<file path="src/rtl/gnr_attractor_ctrl.sv">
// Floyd-cycle sequencer for a two-copy Boolean-network node array: load, tortoise/hare run, period walk.
// Node outputs are registered, so each cycle's compare sees the starts of the previous cycle; start is ignored while busy.
module gnr_attractor_ctrl #(
   parameter int N_NODES   = 16,
   parameter int CNT_W     = 32,
   parameter int MAX_STEPS = 65535
) (
   input  logic               clk,
   input  logic               rst,
   input  logic               start,
   input  logic [N_NODES-1:0] init_vec,
   input  logic [N_NODES-1:0] net_s0,
   input  logic [N_NODES-1:0] net_s1,
   output logic               reset_nos,
   output logic [N_NODES-1:0] init_state,
   output logic               start_s0,
   output logic               start_s1,
   output logic               busy,
   output logic               done,
   output logic               found,
   output logic               timeout,
   output logic [CNT_W-1:0]   meet_steps,
   output logic [CNT_W-1:0]   period,
   output logic [N_NODES-1:0] attractor_state
);

   typedef enum logic [2:0] {IDLE, LOAD, RUN, PERIOD, DONE} state_t;

   typedef struct packed {
      logic               found;
      logic               timeout;
      logic [CNT_W-1:0]   meet_steps;
      logic [CNT_W-1:0]   period;
      logic [N_NODES-1:0] attractor_state;
   } result_t;

   localparam logic [CNT_W-1:0] MAX_CNT = CNT_W'(MAX_STEPS);

   state_t             state, state_nxt;
   logic [CNT_W-1:0]   c, c_nxt;
   logic [CNT_W-1:0]   p, p_nxt;
   logic [N_NODES-1:0] init_cap, init_cap_nxt;
   result_t            res, res_nxt;
   logic               c_even, match, pmatch, run_limit;

   function automatic logic [CNT_W-1:0] sat_inc(input logic [CNT_W-1:0] v);
      return (&v) ? v : v + CNT_W'(1);
   endfunction

   always_ff @(posedge clk) begin
      if (rst) begin
         state    <= IDLE;
         c        <= '0;
         p        <= '0;
         init_cap <= '0;
         res      <= '0;
      end else begin
         state    <= state_nxt;
         c        <= c_nxt;
         p        <= p_nxt;
         init_cap <= init_cap_nxt;
         res      <= res_nxt;
      end
   end

   always_comb begin
      state_nxt    = state;
      c_nxt        = c;
      p_nxt        = p;
      init_cap_nxt = init_cap;
      res_nxt      = res;
      reset_nos    = 1'b0;
      init_state   = '0;
      start_s0     = 1'b0;
      start_s1     = 1'b0;
      busy         = 1'b0;
      done         = 1'b0;
      c_even       = ~c[0];
      // At even c the tortoise has taken c/2 steps and the hare c steps.
      match        = (net_s0 == net_s1) && c_even && (c >= CNT_W'(2));
      run_limit    = c_even && ({1'b0, c[CNT_W-1:1]} == MAX_CNT);
      pmatch       = (net_s1 == net_s0) && (p >= CNT_W'(1));

      case (state)
         IDLE, DONE: begin
            done = (state == DONE);
            if (start) begin
               init_cap_nxt = init_vec;
               res_nxt      = '0;
               state_nxt    = LOAD;
            end
         end
         LOAD: begin
            busy       = 1'b1;
            reset_nos  = 1'b1;
            init_state = init_cap;
            c_nxt      = '0;
            state_nxt  = RUN;
         end
         RUN: begin
            busy = 1'b1;
            if (match) begin
               res_nxt.meet_steps      = c >> 1;
               res_nxt.attractor_state = net_s0;
               p_nxt                   = '0;
               state_nxt               = PERIOD;
            end else if (run_limit) begin
               res_nxt.timeout = 1'b1;
               state_nxt       = DONE;
            end else begin
               start_s0 = 1'b1;
               start_s1 = 1'b1;
               c_nxt    = sat_inc(c);
            end
         end
         PERIOD: begin
            // Tortoise stays parked on the cycle while the hare walks around it once.
            busy = 1'b1;
            if (pmatch) begin
               res_nxt.period = p;
               res_nxt.found  = 1'b1;
               state_nxt      = DONE;
            end else if (p == MAX_CNT) begin
               res_nxt.timeout = 1'b1;
               res_nxt.found   = 1'b0;
               state_nxt       = DONE;
            end else begin
               start_s1 = 1'b1;
               p_nxt    = sat_inc(p);
            end
         end
         default: state_nxt = IDLE;
      endcase
   end

   assign found           = res.found;
   assign timeout         = res.timeout;
   assign meet_steps      = res.meet_steps;
   assign period          = res.period;
   assign attractor_state = res.attractor_state;

endmodule

</file>
<file path="config.mk">
export PLATFORM = asap7
export DESIGN_NAME = gnr_attractor_ctrl
export DESIGN_NICKNAME = d
export VERILOG_FILES = /design/src/rtl/gnr_attractor_ctrl.sv
export SDC_FILE = /design/constraint.sdc
export NUM_CORES = 1
export LEC_CHECK = 0
export BUFFER_PORTS_ARGS = -buffer_cell BUFx2_ASAP7_75t_R
export CAP_MARGIN = 25
export CORE_MARGIN = 0.5
export CORE_UTILIZATION = 36
export CORNER = WC
export DETAILED_ROUTE_END_ITERATION = 12
export PLACE_DENSITY = 0.57
export RECOVER_POWER = 50
export SYNTH_ARGS = -nofsm -noshare
export SYNTH_HDL_FRONTEND = slang
export SYNTH_SLANG_ARGS = --single-unit
</file>
<file path="constraint.sdc">
# times in ps, capacitances in fF
create_clock -name clk -period 1200 [get_ports clk]
set_input_delay 120 -clock clk [delete_from_list [all_inputs] [get_ports clk]]
set_output_delay 120 -clock clk [all_outputs]
set_load 1 [all_outputs]
</file>
# Word level (Yosys, flattened, before mapping)
# Index checks and enable logic that the tools add are counted.
# totals
regBits	165
word_cells	96
# op_classes
n_mux	39
addsub	2
n_eq_ne	21
order_cmp	2
bitwise_logic	1
reduce_logical	22
# op_table
cell	n
$mux W32	9
$pmux W32 S2	4
$mux W82	1
$add A32 B1 Y32 const B	2
$reduce_and A32 Y1	2
$eq A16 B16 Y1	2
$eq A32 B16 Y1 const B	1
$ge A32 B1 Y1 const B	1
$ge A32 B2 Y1 const B	1
$mux W16	2
$pmux W16 S2	1
$eq A31 B16 Y1 const B	1
$ne A2 B2 Y1 const B	11
$mux W3	5
$mux W1	12
$pmux W3 S4	1
$reduce_and A3 Y1	4
$reduce_bool A2 Y1	4
$eq A3 B2 Y1 const B	2
$ne A3 B3 Y1 const B	2
$reduce_and A6 Y1	1
$reduce_and A5 Y1	1
$logic_and A1 B1 Y1	4
$pmux W1 S2	2
11 further kinds	11

# Logic depth before layout (Yosys ltp)
# Gate-level depths: netlist of the first run.
# logic_depth
word_depth	5
depth_mapped	11

# Least setup slack after synthesis of the first run
# Ideal clock, no wire load.
# synth_timing
kind	register to register
from	reg c[3]
to	reg c[30]
path_buffers	2
path_stages_with_launch	10
setup_ps	29.9
synth_period_minus_slack_ps	616.3
t_required_ps	1170.1
path_slack_ps	583.7
arrival_ps	586.4
cell_sequence	DFFHQNx1 OR5x2 OR3x1 BUFx6f OR4x1 BUFx6f OR4x1 OA21x2 OR5x1 AOI21x1
# synth_between
elab_chain_len	5
# synth_rtl
item	line_no	text
start, declared	40	logic [CNT_W-1:0] c, c_nxt;
start signal, assigned	59	c <= c_nxt;
$add A32 B1 Y32	47	return (&v) ? v : v + CNT_W'(1);
$mux W32	47	
$mux W32	107	end else if (run_limit) begin
$mux W32	102	if (match) begin
$pmux W32 S2	84	case (state)
# Several ways; a longest one is shown, not always the timed one. The select of a mux whose other input is x is not followed.
# A chain may end at the register's enable or synchronous reset.

==> impl_metrics.env, run 1 <==
export IMPL_status="finished, violations left"
export IMPL_violations="max-slew violations"
export IMPL_wl_m4_um=209
export IMPL_drtPass1Iterations=4
export IMPL_ir_drop_uv=827.7
export IMPL_syn_area_per_cell_sq_um=0.1202
export IMPL_grt_pass1_vias=9226
export IMPL_path_class="input pin to flop"
export IMPL_syn_nets=1167
export IMPL_finalInstanceArea_sq_um=148.4
export IMPL_antenna_cells=0
export IMPL_critPathBufInv=3
export IMPL_skew_ps=9.019
export IMPL_crit_path_cell_trace="BUFx2 > INVx1 > BUFx2 > OA211x2 > AO21x1"
export IMPL_cpPeakStageDelay_ps=388
export IMPL_finalSetupTns_ps=0
export IMPL_finalNonFillerCells=1350
export IMPL_cp_top_family="buffers and inverters"
export IMPL_cp_required_ps=1312
export IMPL_io_pins=154
export IMPL_dieWidth_um=20.30
export IMPL_m3WireLength_mm=1.424
export IMPL_area_delta_synth_final_pct=10.62
export IMPL_period_needed_ps=901.2
export IMPL_end_kind="flop"
export IMPL_rsz0062_at_grt="false"
export IMPL_r2r_slack_ps=417
export IMPL_max_freq_ghz=1.110
export IMPL_pwr_share_clk_pct=41.5
export IMPL_fin_hold_ws_ps=40.34
export IMPL_htree_levels=4
export IMPL_grt_first_pass_wirelength_mm=4.678
export IMPL_yosys_warnings=1
export IMPL_post_cts_repair_setup_buffers=0
export IMPL_drc=0
export IMPL_drive_gt1_share_pct=37.42
export IMPL_yosys_area_top_type="DFFHQNx1"
export IMPL_cts_hold_buf=0
export IMPL_setup_viol_count_final=0
export IMPL_hp_class="input pin to flop"
export IMPL_synthCells=1116
export IMPL_async_flop_share_pct=0
export IMPL_worst_endpoint_arrival_ps=1013
export IMPL_drt_first_iter_violations=194
export IMPL_hold_violations=0
export IMPL_r2r_end="attractor_state[9]"
export IMPL_grt_overflow_total=0
export IMPL_clk_path_buf_depth=2
export IMPL_power_leakage_nw=2075
export IMPL_dp_slack_ps=427.0
export IMPL_place_inst=1319
export IMPL_vias=9779
export IMPL_hold_depth=2
export IMPL_ys_seq_area_share_pct=35.66
export IMPL_slew_violations=119
export IMPL_clk_latency_ps=128
export IMPL_wl_mm=2.990
export IMPL_ys_types=36
export IMPL_crit_top_cell="BUFx2"
export IMPL_die_y_um=20.30
export IMPL_grtUsageTotal_pct=8.849
export IMPL_cts_root_buf="BUFx4"
export IMPL_crit_fanout=61
export IMPL_cts_tree="done"
export IMPL_io_buffers=152
export IMPL_syn_area_sq_um=134.1
export IMPL_numCtsBuffers=17
export IMPL_max_cap_viol_count=0
export IMPL_ys_ff_latch=164
export IMPL_die_area_sq_um=412.1
export IMPL_synth_top_area_share_pct=35.66
export IMPL_cts_resized=0
export IMPL_cts_clk_slew_worst_paths_ps=27
export IMPL_drt_m2_wl_mm=1.285
export IMPL_hpwl_mm=2.037
export IMPL_final_util_pct=40.26
export IMPL_final_common_cell="DFFHQNx1"
export IMPL_p_seq_share_pct=44.2
export IMPL_swShare_pct=26.28
export IMPL_worst_slack_ps=298.8
export IMPL_clkSinkCount=164
export IMPL_rr_startpoint="state[1]"
export IMPL_power_internal_mw=0.2210
export IMPL_rows=71
export IMPL_core_sq_um=368.5
export IMPL_p_per_area_mw_per_mm2=2040
export IMPL_grt_max_degree=62
export IMPL_comb_power_share_pct=14.3
export IMPL_maxSlewHeadroom_pct=-97.67
export IMPL_drt_wirelength_per_cell_um=2.215
export IMPL_finalCritPeriodShare_pct=75.10
export IMPL_via_per_inst=7.244
export IMPL_power_net_switching_mw=0.07952
export IMPL_worst_slew_pin_slew_ps=632.6
export IMPL_start_kind="input pin"
export IMPL_r2r_cells=9
export IMPL_gp_congestion=0.5462
export IMPL_post_dp_cell_area_sq_um=142.6
export IMPL_hold_end="init_cap[15]"
export IMPL_final_cell_mix="164 x DFFHQNx1, 163 x BUFx2, 146 x INVx1, 83 x OR3x1, 83 x NAND2x1"
export IMPL_finalPower_mw=0.3026
export IMPL_synth_area_top_cells="DFFHQNx1 36%, BUFx2 5.4%, NAND2x1 5.4%"
export IMPL_yosys_most_used_dff="DFFHQNx1"
export IMPL_cp_slowest_cell="INVx1"
export IMPL_ant_nets=0
export IMPL_initial_core_util_pct=36.39
export IMPL_fin_nets=1247
export IMPL_hold_start="init_vec[15]"
## per-layer routing
layer	global-route usage [%]	share of wire, %
M2	21.11	43
M3	17.43	48
M4	2.708	7.0
M5	1.874	2.3
M6	0	0
M7	0	0
## logic make-up (layout without fill, tap and decap cells)
logic type | Yosys count | count (layout) | synth area share, %
xor gates and xnor gates | 19 | 19 | 2.272
and+or+nand+nor | 423 | 423 | 29.06
AOI/OAI and AO/OA | 259 | 259 | 22.39
buffers and inverters | 250 | 342 | 10.59
DFF | 164 | 164 | 35.66
other | 1 | 1 | 0.03261
## synth_stat cells (19+ instances only)
library cell	number
AND2x2	81
AND3x1	30
AND4x1	25
AO21x1	33
AO32x1	26
AOI21x1	51
BUFx2	100
DFFHQNx1	164
INVx1	146
NAND2x1	83
NOR2x1	37
OA211x2	46
OA21x2	69
OR2x2	27
OR3x1	83
OR4x1	23
XNOR2x2	19
## worst max-delay path by stage
stage                     slack (ps)      from  cells after the start                  end
after floorplan                  584      c[3]                      9                c[30]
after global placement           430  state[1]                      9  attractor_state[15]
after detailed placement         427  state[1]                      9  attractor_state[14]
after CTS                        422  state[1]                      9  attractor_state[14]
after global routing             224       rst                      5                c[29]
final                            299       rst                      5                c[29]
## power groups by stage
stage / clock [mW] / combinational [mW] / sequential [mW]
final: 0.126 / 0.0432 / 0.134
after floorplan: 0 / 0.0384 / 0.138
after CTS: 0.128 / 0.0439 / 0.134
after global placement: 0 / 0.0437 / 0.138
after global routing: 0.132 / 0.0459 / 0.134
after detailed placement: 0 / 0.0436 / 0.138
## registers in the layout, summed over array words and instances, names as in the netlist
name and cells:
found 1, period 32, meet_steps 31, timeout 1
state 3, init_cap 16, attractor_state 16, c 32
p 32
## layout make-up
type	count	area, sq um
Clock buffer	24	5.234
Clock inverter	7	0.6269
Fill cell	1839	220.2
Inverter	146	6.386
Multi-Input combinational cell	701	72.05
Sequential cell	164	47.82
Tap cell	142	4.141
Tie cell	1	0.04374
Timing Repair Buffer	165	12.06
Note: power is estimated with default switching activity, not from simulation.
==> inputs of run 2 (changes only) <==
--- a/config.mk
+++ b/config.mk
@@ -5,13 +5,14 @@
 export SDC_FILE = /design/constraint.sdc
 export NUM_CORES = 1
 export LEC_CHECK = 0
+export ABC_AREA = 1
 export BUFFER_PORTS_ARGS = -buffer_cell BUFx2_ASAP7_75t_R
 export CAP_MARGIN = 25
 export CORE_MARGIN = 0.5
 export CORE_UTILIZATION = 36
 export CORNER = WC
 export DETAILED_ROUTE_END_ITERATION = 12
-export PLACE_DENSITY = 0.57
+export PLACE_DENSITY = 0.59
 export RECOVER_POWER = 50
 export SYNTH_ARGS = -nofsm -noshare
 export SYNTH_HDL_FRONTEND = slang
==> constraint.sdc (replaced) <==
# times in ps, capacitances in fF
create_clock -name clk -period 770 [get_ports clk]
set_input_delay 77 -clock clk [delete_from_list [all_inputs] [get_ports clk]]
set_output_delay 77 -clock clk [all_outputs]
set_load 1 [all_outputs]
==> impl_metrics.env, run 2 <==
export IMPL_status="finished, violations left"
export IMPL_comb_power_share_pct=24.4
export IMPL_hold_depth=4
export IMPL_antenna_cells=0
export IMPL_syn_area_per_cell_sq_um=0.1174
export IMPL_hold_start="net_s0[4]"
export IMPL_initial_core_util_pct=36.49
export IMPL_die_y_um=21.71
export IMPL_drtPass1Iterations=2
export IMPL_hold_violations=0
export IMPL_power_leakage_nw=2177
export IMPL_hp_class="input pin to flop"
export IMPL_r2r_end="attractor_state[8]"
export IMPL_ant_nets=0
export IMPL_cts_tree="done"
export IMPL_p_per_area_mw_per_mm2=3398
export IMPL_crit_fanout=31
export IMPL_hold_end="attractor_state[4]"
export IMPL_cp_required_ps=880
export IMPL_io_pins=154
export IMPL_synthCells=1316
export IMPL_power_internal_mw=0.4275
export IMPL_synthTopCellsByCount="203 x NOR2x1, 190 x INVx1, 164 x DFFHQNx1"
export IMPL_yosys_area_top_type="DFFHQNx1"
export IMPL_synth_top_area_share_pct=30.96
export IMPL_clk_path_buf_depth=2
export IMPL_path_class="flop to flop"
export IMPL_grt_first_pass_wirelength_mm=5.229
export IMPL_pwr_share_clk_pct=36.5
export IMPL_yosysMostFrequentCell="NOR2x1"
export IMPL_p_seq_share_pct=39.1
export IMPL_synth_comb_area_leader="simple AND/OR/NAND/NOR gates"
export IMPL_hpwl_mm=2.265
export IMPL_core_sq_um=423.3
export IMPL_grt_overflow_total=0
export IMPL_start_kind="flop"
export IMPL_ys_ff_latch=164
export IMPL_ys_seq_area_share_pct=30.96
export IMPL_die_area_sq_um=471.4
export IMPL_htree_levels=4
export IMPL_worst_slew_pin_slew_ps=442.7
export IMPL_synth_area_top_cells="DFFHQNx1 31%, NOR2x1 11%, OA21x2 7.1%"
export IMPL_grt_pass1_vias=10310
export IMPL_gp_congestion=0.5428
export IMPL_yosys_most_used_dff="DFFHQNx1"
export IMPL_power_net_switching_mw=0.1709
export IMPL_io_buffers=152
export IMPL_worst_endpoint_arrival_ps=831
export IMPL_finalSetupTns_ps=0
export IMPL_skew_ps=9.322
export IMPL_syn_area_sq_um=154.4
export IMPL_violations="max-slew violations"
export IMPL_grt_max_degree=67
export IMPL_cts_root_buf="BUFx4"
export IMPL_swShare_pct=28.45
export IMPL_max_cap_viol_count=0
export IMPL_slew_violations=67
export IMPL_clk_latency_ps=138
export IMPL_syn_nets=1367
export IMPL_grtUsageTotal_pct=8.595
export IMPL_finalNonFillerCells=1653
export IMPL_rsz0062_at_grt="false"
export IMPL_cts_clk_slew_worst_paths_ps=26
export IMPL_r2r_slack_ps=49
export IMPL_setup_viol_count_final=0
export IMPL_wl_mm=3.271
export IMPL_synth_simple_area_share_pct=31.64
export IMPL_period_needed_ps=720.7
export IMPL_end_kind="flop"
export IMPL_synth_compound_area_share_pct=24.54
export IMPL_finalCritPeriodShare_pct=93.60
export IMPL_ys_types=34
export IMPL_clkSinkCount=164
export IMPL_fin_nets=1540
export IMPL_ir_drop_uv=1757
export IMPL_vias=11050
export IMPL_final_cell_mix="224 x BUFx2, 203 x NOR2x1, 189 x INVx1, 164 x DFFHQNx1, 113 x NAND2x1"
export IMPL_drt_first_iter_violations=193
export IMPL_yosys_warnings=1
export IMPL_async_flop_share_pct=0
export IMPL_drive_gt1_share_pct=32.11
export IMPL_drt_wirelength_per_cell_um=1.979
export IMPL_via_per_inst=6.685
export IMPL_numCtsBuffers=17
export IMPL_final_common_cell="BUFx2"
export IMPL_rr_startpoint="c[28]"
export IMPL_yosys_area_share_xor_xnor_pct=3.323
export IMPL_place_inst=1561
export IMPL_max_freq_ghz=1.387
export IMPL_rows=76
export IMPL_cts_resized=0
export IMPL_r2r_cells=12
export IMPL_area_delta_synth_final_pct=14.43
export IMPL_maxSlewHeadroom_pct=-38.34
export IMPL_dieWidth_um=21.71
export IMPL_yosys_area_share_adder_pct=0
export IMPL_drc=0
[run 2: changes by cell type after synthesis, moves of 29 or more]
cell and delta:
NOR2x1 +166, OR3x1 -80, OAI21x1 +79, OA211x2 -45, INVx1 +44, BUFx2 -42
OA21x2 +39, NAND3x1 +38, AOI21x1 +37, AO21x1 +30, NAND2x1 +29
[run 2: cell families (layout without fill, tap and decap cells)]
kind of cell / count (synthesis) / after routing
simple gates: 494 / 494
compound gates: 353 / 353
buf+inv: 272 / 457
other cells: 1 / 1
xor+xnor: 32 / 32
flops: 164 / 164
[run 2: worst max path at each step]
stage | end | slack (ps) | cells after the start | from
3_3_place_gp | c[16] | 113 | 9 | state[1]
5_1_grt | start_s1 | 9 | 9 | p[1]
2_1_floorplan | p[18] | 241 | 11 | p[0]
3_5_place_dp | c[1] | 113 | 9 | state[1]
4_1_cts | start_s1 | 35 | 9 | p[0]
6_report | attractor_state[8] | 49 | 12 | c[28]
[run 2: layout make-up]
class                           instances  area, sq um
Fill cell                            2196        246.5
Multi-Input combinational cell        879        91.85
Sequential cell                       164        47.82
Timing Repair Buffer                  233        17.35
Inverter                              193        8.558
Clock buffer                           27        6.269
Tap cell                              152        4.432
Clock inverter                          4       0.4082
Tie cell                                1      0.04374
[run 2: power by group through the flow]
| stage | logic, mW | clock network [mW] | registers (mW) |
|---|---|---|---|
| 2_1_floorplan | 0.118 | 0 | 0.238 |
| 3_3_place_gp | 0.142 | 0 | 0.241 |
| 3_5_place_dp | 0.142 | 0 | 0.242 |
| 4_1_cts | 0.146 | 0.223 | 0.235 |
| 5_1_grt | 0.155 | 0.231 | 0.236 |
| 6_report | 0.147 | 0.219 | 0.235 |
[run 2: metrics by stage]
step                setup WS, ps  hold slack (ps)  total power [mW]  util (%)  instance area (sq um)
floorplan                  241.2            75.85            0.3561         -                  154.4
global placement           113.1            79.90            0.3834     39.15                  165.7
detailed placement         113.3            78.94            0.3838     39.15                  165.7
CTS                        35.12           0.3047            0.6042     41.55                  175.9
global route               9.327          0.03740            0.6214     41.75                  176.7
finish                     49.27            14.59            0.6006     41.75                  176.7
[run 2: metal layers]
| metal | GRT usage (%) | wire [um] |
|---|---|---|
| M5 | 2.203 | 81 |
| M7 | 0 | 0 |
| M6 | 0 | 0 |
| M2 | 21.42 | 1486 |
| M3 | 15.48 | 1456 |
| M4 | 3.146 | 246 |
[run 2: critical path: stages (launching register included)]
cell and delay [ps]:
DFFHQNx1 109, AND2x2 48, NAND2x1 19, INVx1 26, NAND2x1 19, NOR2x1 19, AOI21x1 33, NAND3x2 42
NAND2x2 20, INVx1 191, BUFx3 110, AOI21x1 27, NOR2x1 24
[run 2: timing repair]
item / CTS / global route
setup buffers: 0 / 1
setup endpoints to repair: 0 / 1
endpoints found under the hold margin: 32 / 12
hold buffers: 48 / 12
==> inputs of run 3 (changes only) <==
--- a/config.mk
+++ b/config.mk
@@ -12,7 +12,7 @@
 export CORE_UTILIZATION = 36
 export CORNER = WC
 export DETAILED_ROUTE_END_ITERATION = 12
-export PLACE_DENSITY = 0.59
+export PLACE_DENSITY = 0.57
 export RECOVER_POWER = 50
 export SYNTH_ARGS = -nofsm -noshare
 export SYNTH_HDL_FRONTEND = slang
==> constraint.sdc (replaced) <==
# times in ps, capacitances in fF
create_clock -name clk -period 935 [get_ports clk]
set_input_delay 93.5 -clock clk [delete_from_list [all_inputs] [get_ports clk]]
set_output_delay 93.5 -clock clk [all_outputs]
set_load 1 [all_outputs]
==> impl_metrics.env, run 3 (synthesis results as in run 2) <==
export IMPL_period_needed_ps=824.9
export IMPL_grt_first_pass_wirelength_mm=5.182
export IMPL_power_leakage_nw=2099
export IMPL_swShare_pct=31.16
export IMPL_status="finished, violations left"
export IMPL_finalNonFillerCells=1620
export IMPL_cts_hold_buf=32
export IMPL_hold_violations=0
export IMPL_ant_nets=0
export IMPL_io_pins=154
export IMPL_finalCritPeriodShare_pct=88.22
export IMPL_wl_mm=3.266
export IMPL_violations="max-slew violations"
export IMPL_grtUsageTotal_pct=8.569
export IMPL_cp_required_ps=1041
export IMPL_worst_slew_pin_slew_ps=345.9
export IMPL_initial_core_util_pct=36.49
export IMPL_comb_power_share_pct=25.8
export IMPL_power_net_switching_mw=0.1422
export IMPL_io_buffers=152
export IMPL_cts_clk_slew_worst_paths_ps=26
export IMPL_finalSetupTns_ps=0
export IMPL_setup_viol_count_final=0
export IMPL_post_cts_repair_setup_buffers=0
export IMPL_slew_violations=16
export IMPL_via_per_inst=6.714
export IMPL_die_y_um=21.71
export IMPL_final_common_cell="NOR2x1"
export IMPL_maxSlewHeadroom_pct=-8.092
export IMPL_cts_resized=0
export IMPL_worst_endpoint_arrival_ps=931
export IMPL_nFillCells=2181
export IMPL_dp_slack_ps=245.2
export IMPL_drc=0
export IMPL_rows=76
export IMPL_p_per_area_mw_per_mm2=2647
export IMPL_final_util_pct=40.72
export IMPL_end_kind="flop"
export IMPL_ir_drop_uv=1179
export IMPL_drt_first_iter_violations=166
export IMPL_finalInstanceArea_sq_um=172.4
export IMPL_clk_path_buf_depth=2
export IMPL_numCtsBuffers=17
export IMPL_hp_class="input pin to flop"
export IMPL_hpwl_mm=2.300
export IMPL_worst_slack_ps=110.1
export IMPL_clk_latency_ps=136
export IMPL_cts_root_buf="BUFx4"
export IMPL_htree_levels=4
export IMPL_drt_wirelength_per_cell_um=2.016
export IMPL_start_kind="flop"
export IMPL_place_inst=1556
export IMPL_area_delta_synth_final_pct=11.59
export IMPL_max_freq_ghz=1.212
export IMPL_drtPass1Iterations=4
export IMPL_fin_hold_ws_ps=21.19
export IMPL_post_dp_cell_area_sq_um=165.2
export IMPL_max_cap_viol_count=0
export IMPL_rsz0062_at_grt="false"
export IMPL_die_area_sq_um=471.4
export IMPL_fin_nets=1506
export IMPL_dieWidth_um=21.71
export IMPL_skew_ps=11.13
export IMPL_clkSinkCount=164
export IMPL_p_seq_share_pct=42.4
export IMPL_final_cell_mix="204 x NOR2x1, 192 x BUFx2, 188 x INVx1, 164 x DFFHQNx1, 114 x NAND2x1"
export IMPL_pwr_share_clk_pct=31.8
export IMPL_finalPower_mw=0.4563
export IMPL_gp_congestion=0.5486
export IMPL_core_sq_um=423.3
export IMPL_crit_fanout=19
export IMPL_grt_overflow_total=0
export IMPL_path_class="flop to flop"
export IMPL_power_internal_mw=0.3120
export IMPL_drive_gt1_share_pct=30.31
export IMPL_antenna_cells=0
export IMPL_grt_pass1_vias=10030
export IMPL_grt_max_degree=50
export IMPL_vias=10880
export IMPL_cts_tree="done"
==> run 3: final timing paths <==
kind | from | endpoint | slack [ps] | depth (start not counted)
hold reg to reg | timeout | timeout | 80 | 1
hold / removal | init_vec[15] | init_cap[15] | 21 | 3
setup reg to reg | c[20] | c[17] | 110 | 11
setup / recovery | c[20] | c[17] | 110 | 11
==> run 3: power by group through the flow <==
| stage | logic (mW) | registers [mW] | clock network, mW |
|---|---|---|---|
| CTS | 0.119 | 0.193 | 0.149 |
| global route | 0.125 | 0.194 | 0.155 |
| floorplan | 0.0974 | 0.196 | 0 |
| detailed placement | 0.117 | 0.199 | 0 |
| global placement | 0.117 | 0.199 | 0 |
| finish | 0.118 | 0.193 | 0.145 |
==> run 3: area by class of cell <==
| type | count | area [sq um] | share of cell area [%] |
|---|---|---|---|
| clock inverters | 12 | 1.341 | 0.7783 |
| repair buffers | 199 | 14.74 | 8.553 |
| tie cells | 1 | 0.04374 | 0.02538 |
| multi-input cells | 879 | 91.34 | 53.00 |
| well taps | 152 | 4.432 | 2.572 |
| flip-flops and latches | 164 | 47.82 | 27.75 |
| inverters | 193 | 8.588 | 4.983 |
| clock buffers | 20 | 4.039 | 2.343 |
==> run 3: worst max-delay path, cell delays in order, from the launching register on <==
cell      delay, ps
DFFHQNx1        110
AND2x2           50
NAND2x1          25
INVx1            28
NAND2x1          24
NOR2x1           21
AOI21x1          31
NAND3x1         114
NAND3x1         210
BUFx3           119
NAND2x1          29
AOI21x1          20
==> run 3: metal layers <==
metal	up-vias	track usage (%)	share of wire (%)	routed length, um
M1	4442	-	-	-
M2	5952	20.94	45	1483
M3	416	15.91	46	1498
M4	67	3.130	6.8	221
M5	0	2.034	1.9	63
M6	0	0	0	0
M7	-	0	0	0
